$ cat config.mk
export PLATFORM = asap7
export DESIGN_NAME = net_stream_adapter
export DESIGN_NICKNAME = d
export VERILOG_FILES = /design/src/rtl/net_io_pkg.sv /design/src/rtl/frame_fifo.sv /design/src/rtl/net_stream_adapter.sv
export SDC_FILE = /design/constraint.sdc
export NUM_CORES = 1
export LEC_CHECK = 0
export BUFFER_PORTS_ARGS = -buffer_cell BUFx2_ASAP7_75t_R
export CAP_MARGIN = 20
export CORE_MARGIN = 3
export CORE_UTILIZATION = 61
export CORNER = BC
export DETAILED_ROUTE_END_ITERATION = 8
export HOLD_SLACK_MARGIN = 8.0
export PLACE_DENSITY = 0.81
export SYNTH_ARGS = -nofsm -noshare
export SYNTH_HDL_FRONTEND = slang
export SYNTH_SLANG_ARGS = --single-unit
$ cat constraint.sdc
# times in ps, capacitances in fF
create_clock -name clk -period 390 [get_ports clk]
set_input_delay 97.5 -clock clk [delete_from_list [all_inputs] [get_ports clk]]
set_output_delay 97.5 -clock clk [all_outputs]
set_load 1 [all_outputs]
$ cat src/rtl/net_io_pkg.sv
// Shared types for the network stream adapter: channel count, frame type and
// serializer state encoding.
package net_io_pkg;

  localparam int NUM_CH   = 4;
  localparam int CH_IDX_W = 2;
  localparam int DATA_W   = 16;

  localparam logic [CH_IDX_W-1:0] LAST_CH = CH_IDX_W'(NUM_CH - 1);

  typedef logic signed [DATA_W-1:0] frame_t [0:NUM_CH-1];

  typedef enum logic {
    IDLE = 1'b0,
    SEND = 1'b1
  } ser_state_e;

endpackage

$ cat src/rtl/frame_fifo.sv
// Synchronous FIFO of NUM_CH-channel result frames. Pointers carry an extra
// wrap bit so full and empty are distinguished without a separate counter.
module frame_fifo
  import net_io_pkg::*;
#(
  parameter int W     = 16,
  parameter int DEPTH = 4
) (
  input  logic                clk,
  input  logic                rst,
  input  logic                push_i,
  input  logic signed [W-1:0] push_data_i [0:NUM_CH-1],
  input  logic                pop_i,
  output logic signed [W-1:0] pop_data_o [0:NUM_CH-1],
  output logic                full_o,
  output logic                empty_o
);

  localparam int AW = $clog2(DEPTH);
  localparam logic [AW:0] PTR_ONE = (AW+1)'(1);

  logic signed [W-1:0] mem_q [0:DEPTH-1][0:NUM_CH-1];
  logic [AW:0] wptr_q, wptr_d;
  logic [AW:0] rptr_q, rptr_d;
  logic        push_ok, pop_ok;

  assign empty_o = (wptr_q == rptr_q);
  assign full_o  = (wptr_q[AW] != rptr_q[AW]) && (wptr_q[AW-1:0] == rptr_q[AW-1:0]);
  assign push_ok = push_i && !full_o;
  assign pop_ok  = pop_i && !empty_o;
  assign wptr_d  = push_ok ? wptr_q + PTR_ONE : wptr_q;
  assign rptr_d  = pop_ok  ? rptr_q + PTR_ONE : rptr_q;

  always_ff @(posedge clk or posedge rst) begin
    if (rst) begin
      wptr_q <= '0;
      rptr_q <= '0;
    end else begin
      wptr_q <= wptr_d;
      rptr_q <= rptr_d;
    end
  end

  // Storage carries no reset; validity is tracked purely by the pointers.
  always_ff @(posedge clk) begin
    if (push_ok) begin
      for (int c = 0; c < NUM_CH; c++) begin
        mem_q[wptr_q[AW-1:0]][c] <= push_data_i[c];
      end
    end
  end

  always_comb begin
    for (int c = 0; c < NUM_CH; c++) begin
      pop_data_o[c] = mem_q[rptr_q[AW-1:0]][c];
    end
  end

endmodule

$ cat src/rtl/net_stream_adapter.sv
// Stream front/back end for the network core: holds the core's input sample and
// serializes 4-channel result frames. Define NET_ADAPTER_UNDERRUN_ZERO_EN to load 0 on underrun.
module net_stream_adapter
  import net_io_pkg::*;
#(
  parameter int W           = 16,
  parameter int FRAME_DEPTH = 4,
  parameter int CNT_W       = 16
) (
  input  logic                clk,
  input  logic                rst,
  input  logic signed [W-1:0] s_data,
  input  logic                s_valid,
  output logic                s_ready,
  output logic signed [W-1:0] net_inp,
  input  logic signed [W-1:0] net_out [0:NUM_CH-1],
  input  logic                net_out_v,
  output logic signed [W-1:0] m_data,
  output logic [CH_IDX_W-1:0] m_chan,
  output logic                m_last,
  output logic                m_valid,
  input  logic                m_ready,
  output logic [CNT_W-1:0]    underrun_cnt,
  output logic [CNT_W-1:0]    overflow_cnt,
  output ser_state_e          dbg_state
);

  // Handshakes: a transfer on either stream happens at a rising clk edge where
  // valid and ready are both high; m_* stays stable while m_valid && !m_ready.

  logic                pend_full_q, pend_full_d;
  logic signed [W-1:0] pend_data_q, pend_data_d;
  logic signed [W-1:0] net_inp_q, net_inp_d;
  logic [CNT_W-1:0]    underrun_cnt_q, underrun_cnt_d;
  logic [CNT_W-1:0]    overflow_cnt_q, overflow_cnt_d;

  ser_state_e          state_q, state_d;
  logic [CH_IDX_W-1:0] chan_q, chan_d;
  logic signed [W-1:0] shadow_q [0:NUM_CH-1];
  logic signed [W-1:0] shadow_d [0:NUM_CH-1];

  logic                fifo_pop, fifo_full, fifo_empty;
  logic signed [W-1:0] fifo_rd [0:NUM_CH-1];

  frame_fifo #(
    .W     (W),
    .DEPTH (FRAME_DEPTH)
  ) u_frame_fifo (
    .clk         (clk),
    .rst         (rst),
    .push_i      (net_out_v),
    .push_data_i (net_out),
    .pop_i       (fifo_pop),
    .pop_data_o  (fifo_rd),
    .full_o      (fifo_full),
    .empty_o     (fifo_empty)
  );

  // Input side: a frame-done pulse takes the pending sample first, else a
  // sample offered in the same cycle passes straight through.
  always_comb begin
    pend_full_d    = pend_full_q;
    pend_data_d    = pend_data_q;
    net_inp_d      = net_inp_q;
    underrun_cnt_d = underrun_cnt_q;
    if (net_out_v) begin
      if (pend_full_q) begin
        net_inp_d   = pend_data_q;
        pend_full_d = 1'b0;
      end else if (s_valid) begin
        net_inp_d = s_data;
      end else begin
`ifdef NET_ADAPTER_UNDERRUN_ZERO_EN
        net_inp_d = '0;
`else
        net_inp_d = net_inp_q;
`endif
        if (underrun_cnt_q != '1) underrun_cnt_d = underrun_cnt_q + CNT_W'(1);
      end
    end else if (s_valid && !pend_full_q) begin
      pend_full_d = 1'b1;
      pend_data_d = s_data;
    end
  end

  // Fullness is judged before any pop in the same cycle.
  always_comb begin
    overflow_cnt_d = overflow_cnt_q;
    if (net_out_v && fifo_full && (overflow_cnt_q != '1)) begin
      overflow_cnt_d = overflow_cnt_q + CNT_W'(1);
    end
  end

  always_comb begin
    state_d  = state_q;
    chan_d   = chan_q;
    shadow_d = shadow_q;
    fifo_pop = 1'b0;
    case (state_q)
      IDLE: begin
        if (!fifo_empty) begin
          fifo_pop = 1'b1;
          shadow_d = fifo_rd;
          chan_d   = '0;
          state_d  = SEND;
        end
      end
      SEND: begin
        if (m_ready) begin
          if (chan_q != LAST_CH) begin
            chan_d = chan_q + CH_IDX_W'(1);
          end else if (!fifo_empty) begin
            fifo_pop = 1'b1;
            shadow_d = fifo_rd;
            chan_d   = '0;
          end else begin
            chan_d  = '0;
            state_d = IDLE;
          end
        end
      end
      default: state_d = IDLE;
    endcase
  end

  always_ff @(posedge clk or posedge rst) begin
    if (rst) begin
      pend_full_q    <= 1'b0;
      pend_data_q    <= '0;
      net_inp_q      <= '0;
      underrun_cnt_q <= '0;
      overflow_cnt_q <= '0;
      state_q        <= IDLE;
      chan_q         <= '0;
      for (int c = 0; c < NUM_CH; c++) shadow_q[c] <= '0;
    end else begin
      pend_full_q    <= pend_full_d;
      pend_data_q    <= pend_data_d;
      net_inp_q      <= net_inp_d;
      underrun_cnt_q <= underrun_cnt_d;
      overflow_cnt_q <= overflow_cnt_d;
      state_q        <= state_d;
      chan_q         <= chan_d;
      for (int c = 0; c < NUM_CH; c++) shadow_q[c] <= shadow_d[c];
    end
  end

  assign s_ready      = !pend_full_q;
  assign net_inp      = net_inp_q;
  assign m_valid      = (state_q == SEND);
  assign m_data       = m_valid ? shadow_q[chan_q] : '0;
  assign m_chan       = m_valid ? chan_q : '0;
  assign m_last       = m_valid && (chan_q == LAST_CH);
  assign underrun_cnt = underrun_cnt_q;
  assign overflow_cnt = overflow_cnt_q;
  assign dbg_state    = state_q;

endmodule

==> results of run 1 <==
registers in the layout, indices dropped and copies added, names as in the netlist, 2 cells and up:
name / cells
u_frame_fifo.rptr_q: 3
chan_q: 2
shadow_q: 64
net_inp: 16
pend_data_q: 16
underrun_cnt: 16
u_frame_fifo.wptr_q: 3
u_frame_fifo.mem_q: 256
overflow_cnt: 16
logic make-up (layout without fill, tap and decap cells):
| kind of cell | count (synthesis) | count (layout) |
|---|---|---|
| AOI/OAI and AO/OA | 636 | 636 |
| and+or+nand+nor | 533 | 533 |
| buffers and inverters | 400 | 519 |
| DFF | 394 | 394 |
| xor gates and xnor gates | 29 | 29 |
| other | 1 | 138 |
through the flow:
stage	worst slack, ps	hold WS (ps)	cell area (sq um)	utilization	std cells
final	26.3	33.0	292	0.679	2401
after global routing	14.8	28.2	292	0.679	2401
after CTS	25.6	29.5	292	0.679	2401
after detailed placement	92.4	40.0	280	0.652	2317
after global placement	99.1	39.4	280	0.652	2317
after floorplan	35.0	38.3	275	-	2130
worst min-delay path by stage:
stage | start | end | depth (start not counted)
after floorplan | underrun_cnt[15] | underrun_cnt[15] | 1
after global placement | underrun_cnt[15] | underrun_cnt[15] | 1
after detailed placement | underrun_cnt[15] | underrun_cnt[15] | 1
after CTS | rst | overflow_cnt[0] | 2
after global routing | s_data[8] | pend_data_q[8] | 2
final | rst | overflow_cnt[14] | 2
area by class of cell:
type,instances,area [sq um]
clock inverter,5,0.277
tap,152,4.43
clock buffer,79,11.6
tie,138,6.04
multi-input combinational,1198,117
fill,2216,138
inverter,254,11.1
timing repair buffer,181,14.2
sequential,394,127
power breakdown:
group	internal (mW)	switching, mW
Clock	0.737	0.540
Sequential	2.73	0.510
Combinational	2.09	1.73
worst max-delay path, delay by kind of cell (launching register included):
kind	cells	cell delay, ps
flops	1	64
buf+inv	2	59
compound gates	2	39
simple gates	1	20
routing by layer:
| layer | GRT usage | part of all wire | vias to the layer above |
|---|---|---|---|
| M6 | 0 | 0 | 0 |
| M3 | 0.170 | 0.46 | 1148 |
| M2 | 0.208 | 0.38 | 9877 |
| M7 | 0 | 0 | - |
| M1 | - | - | 6826 |
| M4 | 0.0307 | 0.12 | 159 |
| M5 | 0.0252 | 0.042 | 2 |
cell usage after synthesis:
cell,n
BUFx2_ASAP7_75t_R,105
XNOR2x1_ASAP7_75t_R,8
OA211x2_ASAP7_75t_R,160
OR2x2_ASAP7_75t_R,5
AND5x1_ASAP7_75t_R,1
AO21x1_ASAP7_75t_R,151
TIEHIx1_ASAP7_75t_R,1
BUFx12f_ASAP7_75t_R,13
BUFx6f_ASAP7_75t_R,6
BUFx4f_ASAP7_75t_R,4
OAI21x1_ASAP7_75t_R,8
OR4x1_ASAP7_75t_R,9
XNOR2x2_ASAP7_75t_R,16
NOR3x1_ASAP7_75t_R,2
OR5x1_ASAP7_75t_R,6
NAND2x1_ASAP7_75t_R,324
AND2x2_ASAP7_75t_R,6
OR3x1_ASAP7_75t_R,83
BUFx3_ASAP7_75t_R,18
INVx1_ASAP7_75t_R,254
AND3x1_ASAP7_75t_R,4
AND4x1_ASAP7_75t_R,2
OA21x2_ASAP7_75t_R,313
AO32x1_ASAP7_75t_R,1
DFFASRHQNx1_ASAP7_75t_R,138
XOR2x1_ASAP7_75t_R,2
XOR2x2_ASAP7_75t_R,3
DFFHQNx1_ASAP7_75t_R,256
OA31x2_ASAP7_75t_R,1
AOI21x1_ASAP7_75t_R,2
AND3x2_ASAP7_75t_R,1
NOR2x1_ASAP7_75t_R,90
==> impl.org, run 1 <==
** Floorplanning
- Overall die width :: 27.0 um
- Area enclosed by the die boundary :: 730 sq um
- Number of core rows :: between 70 and 80
- For this configuration, the core starts out at a cell density of 0.627.
- Ports :: 155
- Chip height :: 27.0 um
- Area of the placeable core :: approximately 430 sq um

** Placement
- At the end of routability-driven placement, the weighted congestion stood at 0.567.
- Placed wire-length estimate after detailed placement :: 3.70 mm
- During placement, the flow inserted port buffers numbering 154.

** Outcome
- Outcome :: complete, but fails checks
- Violations in the final reports :: slew limit

** Synth
- For this run, the number of Yosys warnings is 1.
- Counting every instance in the synthesized netlist gives about 2000.
- Of the total synthesized cell area, the portion taken by full adders, half adders and majority gates is 0.
- Simple-gate share of the synthesized area :: 0.175
- Post-synthesis share of cell area spent on xor and xnor gates :: 0.0178
- Of all cell types, the one taking the most synthesized area is DFFHQNx1_ASAP7_75t_R.
- Ranked by total cell area, the synthesized netlist is headed by DFFHQNx1_ASAP7_75t_R (28%), DFFASRHQNx1_ASAP7_75t_R (19%), OA21x2_ASAP7_75t_R (12%), NAND2x1_ASAP7_75t_R (11%), OA211x2_ASAP7_75t_R (6.9%).
- After synthesis, the largest family of logic cells by area is compound AO/OA/AOI/OAI gates.
- The fraction of the mapped netlist area in compound gates was 0.242.
- Number of register bits inferred by synthesis :: 394
- Area share of the leading cell type in the synthesized netlist :: 0.277
- Post-Synthesis Mean Instance Area :: 0.135 sq um
- Distinct cells, synth :: 32
- Post-Syn Area :: roughly 270 sq um
- Of the synthesized area, sequential elements account for 0.471.

** Route
- After the first detailed-routing iteration, the DRC count stood at 416.
- DR pass1 iterations :: 4
- Final antenna-violating net count :: 0
- Average wire per standard cell :: 2.32 um
- Total length of routed wires :: 5.56 mm
- Dividing the detail-routed via count by the number of cells gives 7.50.
- For this block, wires on M2 add up to 2.09 mm.
- Detailed routing placed a total of approximately 660 um of wire on M4.
- Routed wl M3 :: 2.57 mm
- For this block, the via count after detailed routing is 18000.
- Remaining routing DRC violations :: 0

** Worst setup path
- The worst setup path is captured at an output pin.
- The critical path is of the flip-flop to output pin type.
- In this run the register-to-register setup slack is 64 ps.
- Worst r2r src :: u_frame_fifo.rptr_q[0]
- Among all stages on the critical path, the largest delay is contributed by DFFASRHQNx1_ASAP7_75t_R.
- Critical path, cell by cell :: BUFx3 > NAND2x1 > OA211x2 > OA21x2 > BUFx2
- Maximum net fanout on the critical path :: 30
- End of the worst register-to-register path :: u_frame_fifo.mem_q[1][33]
- The worst setup path is launched from a flip-flop.
- In this design, the stage delay of the slowest critical-path cell is 64 ps.
- Crit path required time :: 293 ps
- In this run the worst setup path terminates at m_data[2].
- The critical path starts at chan_q[0].
- STA puts the critical path data arrival time at 266 ps.
- Measured in cells, the most critical reg-to-reg path has a length of 6.

** Clocking
- The tree built by TritonCTS fans out to 394 sinks.
- Clock latency at the later pin of the worst-skew pair :: 77 ps
- Hold_buf cts :: 0
- The number of setup buffers added after CTS is 0.
- CTS tree :: built
- Root Buffer Master :: BUFx4_ASAP7_75t_R
- The clock tree synthesis step divided the H-tree into 2 levels.
- Clock tree synthesis inserted a total of 45 buffers.
- After clock tree synthesis, the repair step resized 0 gates.
- Clock transition at the register clock pins on the worst setup and hold paths after CTS :: 13 ps
- Number of buffers on the longest clock path :: 3

** Layout
- Synthesis-to-layout area growth :: 8.45%
- 0 antenna diodes ended up in the layout.
- Final #Nets :: 2297
- The library cells used most frequently in the layout, excluding fill and tap cells, are NAND2x1_ASAP7_75t_R (323), OA21x2_ASAP7_75t_R (313), INVx1_ASAP7_75t_R (256), DFFHQNx1_ASAP7_75t_R (256), BUFx2_ASAP7_75t_R (171).
- Fraction of layout cells with a size suffix above 1 :: 0.343
- Commonest non-fill, non-tap cell in the layout :: NAND2x1_ASAP7_75t_R

** Timing
- Transition at the pin with the smallest max-transition slack :: 343 ps
- Setup repair after global routing left no endpoint under its margin.
- Max_slew headroom :: -0.0710
- Adding up every negative setup slack in the final design gives 0 ps.
- Achievable clock frequency :: 2750 MHz
- Setup violations remaining at the end of the flow were counted as 0.
- Share of the clock period used by the worst path after layout :: 0.933
- Number of pins with negative max-slew slack in the final report :: 44
- Post-route minimum period :: ~360 ps
- On the final layout, the worst clock skew is 5.57 ps.
- Final Hold Viols :: 0

** Power and ir drop
- Across the VDD grid, the largest voltage drop is 10.6 mV.
- P per Cell Area :: 28500 nW/um^2
- Leakage component of the power :: 161 nW
- Overall power consumption after layout is estimated at 8.33 mW.

** Global route
- The first global-routing pass estimated 8.57 mm of wire.
- Vias in the first global route :: 16000
- Final global-route overflow total :: 0
- Across every metal layer, demand over resource in global routing totals 0.0887.
- Maximum number of pins on one net before global-route repair :: about 150

** Run
- Across the run, the number of max-cap violations was 0.

** Min path
- The worst hold path belongs to the class input port to async pin.
Note: power is estimated with default switching activity, not from simulation.
==> run 2: changes to the inputs <==
- RECOVER_POWER: unset -> 100
==> impl.org, run 2 (synthesis gave the netlist of run 1 again) <==
** Outcome
- Outcome: completed (was complete, but fails checks).

** Worst setup path
- The maximum fanout along the worst path came to 58 (was 30).
- Worst r2r src :: u_frame_fifo.rptr_q[0] (unchanged)
- The register-to-register path setup slack is 12 ps (was 64 ps).
- Kind of end point of the critical path :: flip-flop (was output pin)
- The endpoint of the lowest-slack register-to-register path was u_frame_fifo.mem_q[1][49] (was u_frame_fifo.mem_q[1][33]).
- The category of the worst setup path launch point was a flip-flop (unchanged).
- Arrival time worst endpoint :: 445 ps (was 266 ps)
- The data required time of the worst path came to 457 ps (was 293 ps).
- Setup Crit Path Kind :: flip-flop to flip-flop (was flip-flop to output pin)
- The length in cells of the worst reg-to-reg path is 6 (unchanged).

** Clocking
- The clock-pin slew reported for the worst setup and hold paths after clock tree synthesis came to 12 ps (was 13 ps).
- The later-pin clock latency in the skew report was 77 ps (about the same).
- Hold_buf cts :: 0 (unchanged)
- Number of buffers added for setup after CTS :: 0 (unchanged)
- The depth of the CTS H-tree came to 2 (unchanged).
- The worst-case clock buffer depth is 3 (unchanged).
- Number of sinks handled by clock tree synthesis :: 394 (unchanged)
- CTS tree :: built (unchanged)
- The number of buffers inserted during clock tree synthesis was 45 (unchanged).
- CTS resizes :: 0 (unchanged)
- The clock root buffer is BUFx4_ASAP7_75t_R (unchanged).

** Layout
- The most common library cell in the layout ignoring fill and taps is NAND2x1_ASAP7_75t_R (unchanged).
- The final instance count without filler cells was 2401 (unchanged).
- Fraction of layout cells with a size suffix above 1 :: 0.341 (was 0.343)
- Highest-count cells in the layout ignoring fill and taps :: NAND2x1_ASAP7_75t_R (324), OA21x2_ASAP7_75t_R (313), INVx1_ASAP7_75t_R (257) (was NAND2x1_ASAP7_75t_R (323), OA21x2_ASAP7_75t_R (313), INVx1_ASAP7_75t_R (256), DFFHQNx1_ASAP7_75t_R (256), BUFx2_ASAP7_75t_R (171))
- The flip-flop count of the largest register, all copies and words added was 256 (unchanged).
- Number of inserted diodes :: 0 (unchanged)
- The net count of the finished layout is 2297 (unchanged).
- The summed area of non-filler cells in the final layout came to 291 sq um (was 292 sq um).
- The layout overhead on the synthesized area came to 8.15% (was 8.45%).
- Final core utilization :: 0.678 (was 0.679)

** Global route
- The all-layer global routing usage is 0.0887 (unchanged).
- The first-pass GRT wire length came to 8.57 mm (unchanged).
- Maximum number of pins on one net before global-route repair :: 147 (unchanged)
- The leftover overflow at the end of global routing is 0 (unchanged).
- Vias in the first global route :: 16000 (unchanged)

** Timing
- The share of the cycle needed by the critical path after routing came to 0.969 (was 0.933).
- The slew at the pin closest to its max-slew limit is 308 ps (was 343 ps).
- Endpoints failing setup :: 0 (unchanged)
- Unrepaired setup endpoints after global routing :: no (unchanged)
- Final Hold Viols :: 0 (unchanged)
- Post-route minimum period :: 378 ps (was 364 ps)
- The post-route clock skew was 5.80 ps (was 5.57 ps).
- The setup TNS came to 0 ps (unchanged).
- The maximum achievable frequency came to 2650 MHz (was 2750 MHz).
- The remaining max-slew budget at the tightest pin is 0.0390 (was -0.0710).
- Number of pins with negative max-slew slack in the final report :: 0 (was 44)

** Route
- DR pass1 iterations :: 4 (unchanged)
- The vias after detailed routing was 18000 (about the same).
- Detailed Route Iter0 Violations :: 407 (was 416)
- The via density per instance came to 7.49 (was 7.50).
- Remaining routing DRC violations :: 0 (unchanged)
- The number of routed nets with antenna violations is 0 (unchanged).
- The total wire length was 5.56 mm (about the same).
- The final routed wire length divided by cell count came to 2.32 um (about the same).

** Floorplanning
- Initial cell density of the core :: 0.627 (unchanged)
- The number of rows created at floorplan is 76 (unchanged).
- The number of I/O pins came to 155 (unchanged).
- Overall die width :: 27.0 um (unchanged)
- Area enclosed by the die boundary :: 730 sq um (unchanged)
- The placeable core region came to 430 sq um (unchanged).
- Chip height :: 27.0 um (unchanged)

** Run
- Max Cap Viol :: 0 (unchanged)

** Min path
- Hold Path Sink :: pend_data_q[8]
- Count of cells along the worst hold path :: 2
- In this run the most critical hold path is launched from s_data[8].
- Class of the most critical hold timing path :: input port to flip-flop (was input port to async pin)

** Power and ir drop
- Leakage component of the power :: 160 nW (was 161 nW)
- Worst ir drop on vdd :: 10.5 mV (was 10.6 mV)
- Total Power :: 8.32 mW (was 8.33 mW)
- The total power density per cell area was 28600 nW/um^2 (was 28500 nW/um^2).

** Placement
- Post-place instance area :: 280 sq um (unchanged)
- The placed cell count was 2317 (unchanged).
- The HPWL after detailed placement was 3.70 mm (unchanged).
- GPL Wtd Cong :: 0.567 (unchanged)
- The number of buffers added on ports is 154 (unchanged).
[run 2: stage by stage]
stage | setup slack, ps | hold WS [ps]
CTS | 25.6 | 29.5
finish | 12.0 | 35.4
floorplan | 35.0 | 38.3
global route | 13.1 | 28.2
global placement | 99.1 | 39.4
detailed placement | 92.4 | 40.0
[run 2: critical path: stages, from the launching register on]
cell,delay (ps)
DFFASRHQNx1_ASAP7_75t_R,82
XNOR2x1_ASAP7_75t_R,34
AND3x1_ASAP7_75t_R,20
OR4x1_ASAP7_75t_R,42
BUFx2_ASAP7_75t_R,54
NAND2x1_ASAP7_75t_R,36
OA21x2_ASAP7_75t_R,20
[run 2: routing by layer]
| layer | wire length, um | global-route usage |
|---|---|---|
| M3 | 2570 | 0.170 |
| M5 | 234 | 0.0252 |
| M4 | 679 | 0.0307 |
| M2 | 2080 | 0.208 |
| M6 | 0 | 0 |
| M7 | 0 | 0 |
[run 2: worst max path at each step]
| stage | startpoint | endpoint | slack [ps] | depth (start not counted) |
|---|---|---|---|---|
| floorplan | rst | chan_q[0] | 35 | 1 |
| global placement | u_frame_fifo.rptr_q[0] | shadow_q[18] | 99 | 6 |
| detailed placement | u_frame_fifo.rptr_q[0] | shadow_q[18] | 92 | 6 |
| CTS | chan_q[0] | m_data[9] | 26 | 4 |
| global route | chan_q[1] | m_data[8] | 13 | 4 |
| finish | u_frame_fifo.rptr_q[0] | u_frame_fifo.mem_q[1][49] | 12 | 6 |
[run 2: power breakdown]
group	leakage [nW]	switching [mW]	internal, mW
clock	9.84	0.540	0.737
sequential	54.3	0.509	2.73
combinational	95.8	1.72	2.09
total	160	2.77	5.55
[run 2: area by class of cell]
class / instances / area [sq um]
repair buffers: 181 / 13.6
flip-flops and latches: 394 / 127
well taps: 152 / 4.43
inverters: 254 / 11.1
clock inverters: 5 / 0.277
fillers: 2232 / 139
multi-input cells: 1198 / 117
clock buffers: 79 / 11.6
tie cells: 138 / 6.04
==> run 3: changes to the inputs <==
- PLACE_DENSITY: 0.81 -> unset
- PLACE_DENSITY_LB_ADDON: unset -> 0.2
- SYNTH_HIERARCHICAL: unset -> 1
- SYNTH_MINIMUM_KEEP_SIZE: unset -> 0
==> impl.org, run 3 <==
** Outcome
- Violations in the final reports :: capacitance limit, slew limit
- Outcome :: complete, but fails checks (was completed)

** Layout
- Highest-count cells in the layout ignoring fill and taps: AO21x1_ASAP7_75t_R (338), INVx1_ASAP7_75t_R (327), DFFHQNx1_ASAP7_75t_R (256) (was NAND2x1_ASAP7_75t_R (324), OA21x2_ASAP7_75t_R (313), INVx1_ASAP7_75t_R (257)).
- The register area is 127 sq um (unchanged).
- Synthesis-to-layout area growth :: 8.48% (was 8.15%)
- Commonest non-fill, non-tap cell in the layout :: AO21x1_ASAP7_75t_R (was NAND2x1_ASAP7_75t_R)
- Combined area of the multi-input logic cells :: 121 sq um (was 117 sq um)
- The proportion of layout cells with a drive suffix above 1 came to 0.253 (was 0.341).
- The net count of the finished layout was 2448 (was 2297).
- The flip-flop count of the largest register, all copies and words added is 256 (unchanged).
- The count of inserted antenna diode cells was 0 (unchanged).
- The fill cell total of the finished layout was 2350 (was 2232).

** Synth
- Biggest area contributors in the synthesized netlist: DFFHQNx1_ASAP7_75t_R (27%), DFFASRHQNx1_ASAP7_75t_R (19%), AO21x1_ASAP7_75t_R (11%), NAND2x1_ASAP7_75t_R (6.3%), OA21x2_ASAP7_75t_R (6.2%) (was DFFHQNx1_ASAP7_75t_R (28%), DFFASRHQNx1_ASAP7_75t_R (19%), OA21x2_ASAP7_75t_R (12%), NAND2x1_ASAP7_75t_R (11%), OA211x2_ASAP7_75t_R (6.9%)).
- The share of async-settable or async-resettable flops after synthesis came to 0.350 (unchanged).
- Main flop type after synthesis :: DFFHQNx1_ASAP7_75t_R (unchanged)
- Warnings, synthesis :: 33 (was 1)
- Post-Synthesis Mean Instance Area :: 0.128 sq um (was 0.135 sq um)
- Most used standard cell by instance count after synthesis :: AO21x1_ASAP7_75t_R (was NAND2x1_ASAP7_75t_R)
- Post-Syn Area :: 275 sq um (was 269 sq um)
- The share of Yosys cell area claimed by the top area cell type is 0.271 (was 0.277).
- The number of standard cells after synthesis is 2153 (was 1993).
- The number of distinct library cell variants in the gate-level netlist after synthesis was 35 (was 32).
- Post-synth top cells :: AO21x1_ASAP7_75t_R (338), INVx1_ASAP7_75t_R (321), DFFHQNx1_ASAP7_75t_R (256) (was NAND2x1_ASAP7_75t_R (324), OA21x2_ASAP7_75t_R (313), DFFHQNx1_ASAP7_75t_R (256))
- Seq/Total Area, Yosys :: 0.461 (was 0.471)
- The number of flip-flops and latches in the synthesized netlist was 394 (unchanged).
- The cell taking the most area after synthesis was DFFHQNx1_ASAP7_75t_R (unchanged).

** Clocking
- Hold_buf cts :: 0 (unchanged)
- The clock root buffer is BUFx4_ASAP7_75t_R (unchanged).
- The number of buffers inserted during clock tree synthesis is 45 (unchanged).
- Clock transition at the register clock pins on the worst setup and hold paths after CTS :: 12 ps (about the same)
- Clock latency at the later pin of the worst-skew pair :: 78 ps (was 77 ps)
- Deepest level of the CTS H-tree :: 2 (unchanged)
- Number of sinks handled by clock tree synthesis :: 394 (unchanged)
- Number of buffers on the longest clock path :: 3 (unchanged)
- CTS tree :: built (unchanged)

** Global route
- Aggregate global-route resource usage :: 0.0983 (was 0.0887)
- Vias in the first global route :: 17500 (was 16000)
- M4 track demand over resource :: 0.0351 (was 0.0307)
- The largest net degree at the start of global routing was 123 (was 147).
- First-pass GRT wire length :: 9.54 mm (was 8.57 mm)
- M2 track demand over resource in global routing :: 0.226 (was 0.208)
- GR M3 Demand/Resource :: 0.192 (was 0.170)
- The routing layer with the top usage in global route is M2 (unchanged).
- The leftover overflow at the end of global routing was 0 (unchanged).

** Worst setup path
- The end of the critical path is m_data[11] (was u_frame_fifo.mem_q[1][49]).
- The start-to-end type of the worst setup path is flip-flop to output pin (was flip-flop to flip-flop).
- The data arrival time of the critical path was 278 ps (was 445 ps).
- Cell count of the worst reg-to-reg path :: 6 (unchanged)
- Kind of end point of the critical path :: output pin (was flip-flop)
- Setup slack, reg-to-reg :: 59 ps (was 12 ps)
- The data required time of the worst path came to 293 ps (was 457 ps).
- Kind of start point of the critical path :: flip-flop (unchanged)
- The endpoint of the lowest-slack register-to-register path is shadow_q[41] (was u_frame_fifo.mem_q[1][49]).
- The maximum fanout along the worst path is 20 (was 58).
- The worst reg2reg path startpoint was u_frame_fifo/rptr_q[1] (was u_frame_fifo.rptr_q[0]).
- Worst setup path startpoint :: chan_q[0] (was u_frame_fifo.rptr_q[0])

** Floorplanning
- The die extent in y was 27.2 um (was 27.0 um).
- Overall die width :: 27.2 um (was 27.0 um)
- The number of rows created at floorplan was 77 (was 76).
- Area of the placeable core :: 441 sq um (was 430 sq um)
- The effective utilization at floorplan came to 0.624 (was 0.627).
- Ports :: 155 (unchanged)
- The area of the die is 742 sq um (was 730 sq um).

** Timing
- Final Hold Viols :: 0 (unchanged)
- The maximum achievable frequency came to 2660 MHz (was 2650 MHz).
- The clock period minus final worst setup slack was 376 ps (was 378 ps).
- The post-route clock skew came to 5.48 ps (was 5.80 ps).
- Transition at the pin with the smallest max-transition slack :: 360 ps (was 308 ps)
- The max-slew violation total from the final report is 74 (was 0).
- Share of the clock period used by the worst path after layout :: 0.963 (was 0.969)
- The final number of setup-violating endpoints was 0 (unchanged).
- Unrepaired setup endpoints after global routing :: no (unchanged)
- Max_slew headroom :: -0.126 (was 0.0390)
- The setup TNS was 0 ps (unchanged).

** Power and ir drop
- The total power density per cell area is 28400 nW/um^2 (was 28600 nW/um^2).
- Total Power :: 8.49 mW (was 8.32 mW)
- Worst ir drop on vdd :: 12.1 mV (was 10.5 mV)
- The leakage power summed over all cells came to 164 nW (was 160 nW).

** Route
- The number of violations reported at the end of detailed-routing iteration 0 was 625 (was 407).
- The count of TritonRoute iterations in the first routing pass was 4 (unchanged).
- Remaining routing DRC violations :: 0 (unchanged)
- The number of routed nets with antenna violations is 0 (unchanged).
- Average wire per standard cell :: 2.48 um (was 2.32 um)
- The total wire length came to 6.34 mm (was 5.56 mm).
- The via density per instance is 7.80 (was 7.49).
- The vias after detailed routing is 19900 (was 18000).

** Placement
- Placed wire-length estimate after detailed placement :: 4.02 mm (was 3.70 mm)
- The number of buffers added on ports came to 154 (unchanged).
- GPL Wtd Cong :: 0.591 (was 0.567)

** Run
- Max Cap Viol :: 1 (was 0)

** Min path
- The path type of the worst min-delay path is input port to async pin (was input port to flip-flop).
-- run 3: worst min-delay path by stage --
stage | startpoint | end | slack, ps | depth (start not counted)
floorplan | net_inp[8] | net_inp[8] | 38 | 1
global placement | net_inp[8] | net_inp[8] | 39 | 1
detailed placement | overflow_cnt[15] | overflow_cnt[15] | 40 | 1
CTS | rst | u_frame_fifo/rptr_q[0] | 29 | 2
global route | rst | u_frame_fifo/rptr_q[0] | 25 | 2
finish | rst | u_frame_fifo/wptr_q[2] | 31 | 2
-- run 3: cell families after synthesis --
family / count (synthesis) / synth area share
flops: 394 / 0.461
other cells: 2 / 0.000318
xor+xnor: 30 / 0.0177
compound gates: 633 / 0.225
simple gates: 599 / 0.197
buf+inv: 495 / 0.0993
-- run 3: power breakdown --
| part | leakage, nW | internal, mW | switching [mW] |
|---|---|---|---|
| Clock | 8.62 | 0.638 | 0.546 |
| Sequential | 56.7 | 2.73 | 0.436 |
| Combinational | 98.4 | 2.09 | 2.05 |
| Total | 164 | 5.46 | 3.03 |
-- run 3: timing repair --
action                     4_1_cts  5_1_grt
setup buffers                    0        4
gates resized for setup          0        0
setup endpoints to repair        0       11
-- run 3: through the flow --
step | hold WS, ps | util | setup slack, ps | std cells | instance area [sq um]
2_1_floorplan | 38.0 | - | 46.6 | 2289 | 281
3_3_place_gp | 39.3 | 0.654 | 96.9 | 2465 | 289
3_5_place_dp | 40.2 | 0.654 | 95.7 | 2465 | 289
4_1_cts | 29.1 | 0.679 | 11.5 | 2548 | 299
5_1_grt | 25.2 | 0.677 | 2.45 | 2553 | 299
6_report | 31.3 | 0.677 | 14.5 | 2553 | 299
-- run 3: area by class of cell --
class,instances,share of cell area
Clock buffer,75,0.0342
Timing Repair Buffer,199,0.0510
Sequential cell,394,0.425
Inverter,323,0.0473
Tap cell,154,0.0150
Clock inverter,8,0.00234
Tie cell,138,0.0202
Multi-Input combinational cell,1262,0.405
-- run 3: metal layers --
layer | vias up | wire length (um)
M2 | 10800 | 2230
M1 | 7440 | -
M6 | 0 | 0
M5 | 4 | 250
M4 | 183 | 894
M3 | 1528 | 2960
M7 | - | 0
-- run 3: critical path, cell delays in order, from the launching register on --
cell and delay [ps]:
DFFASRHQNx1_ASAP7_75t_R 85, BUFx3_ASAP7_75t_R 43, NAND2x1_ASAP7_75t_R 15, OA211x2_ASAP7_75t_R 21, OA21x2_ASAP7_75t_R 16, BUFx2_ASAP7_75t_R 16
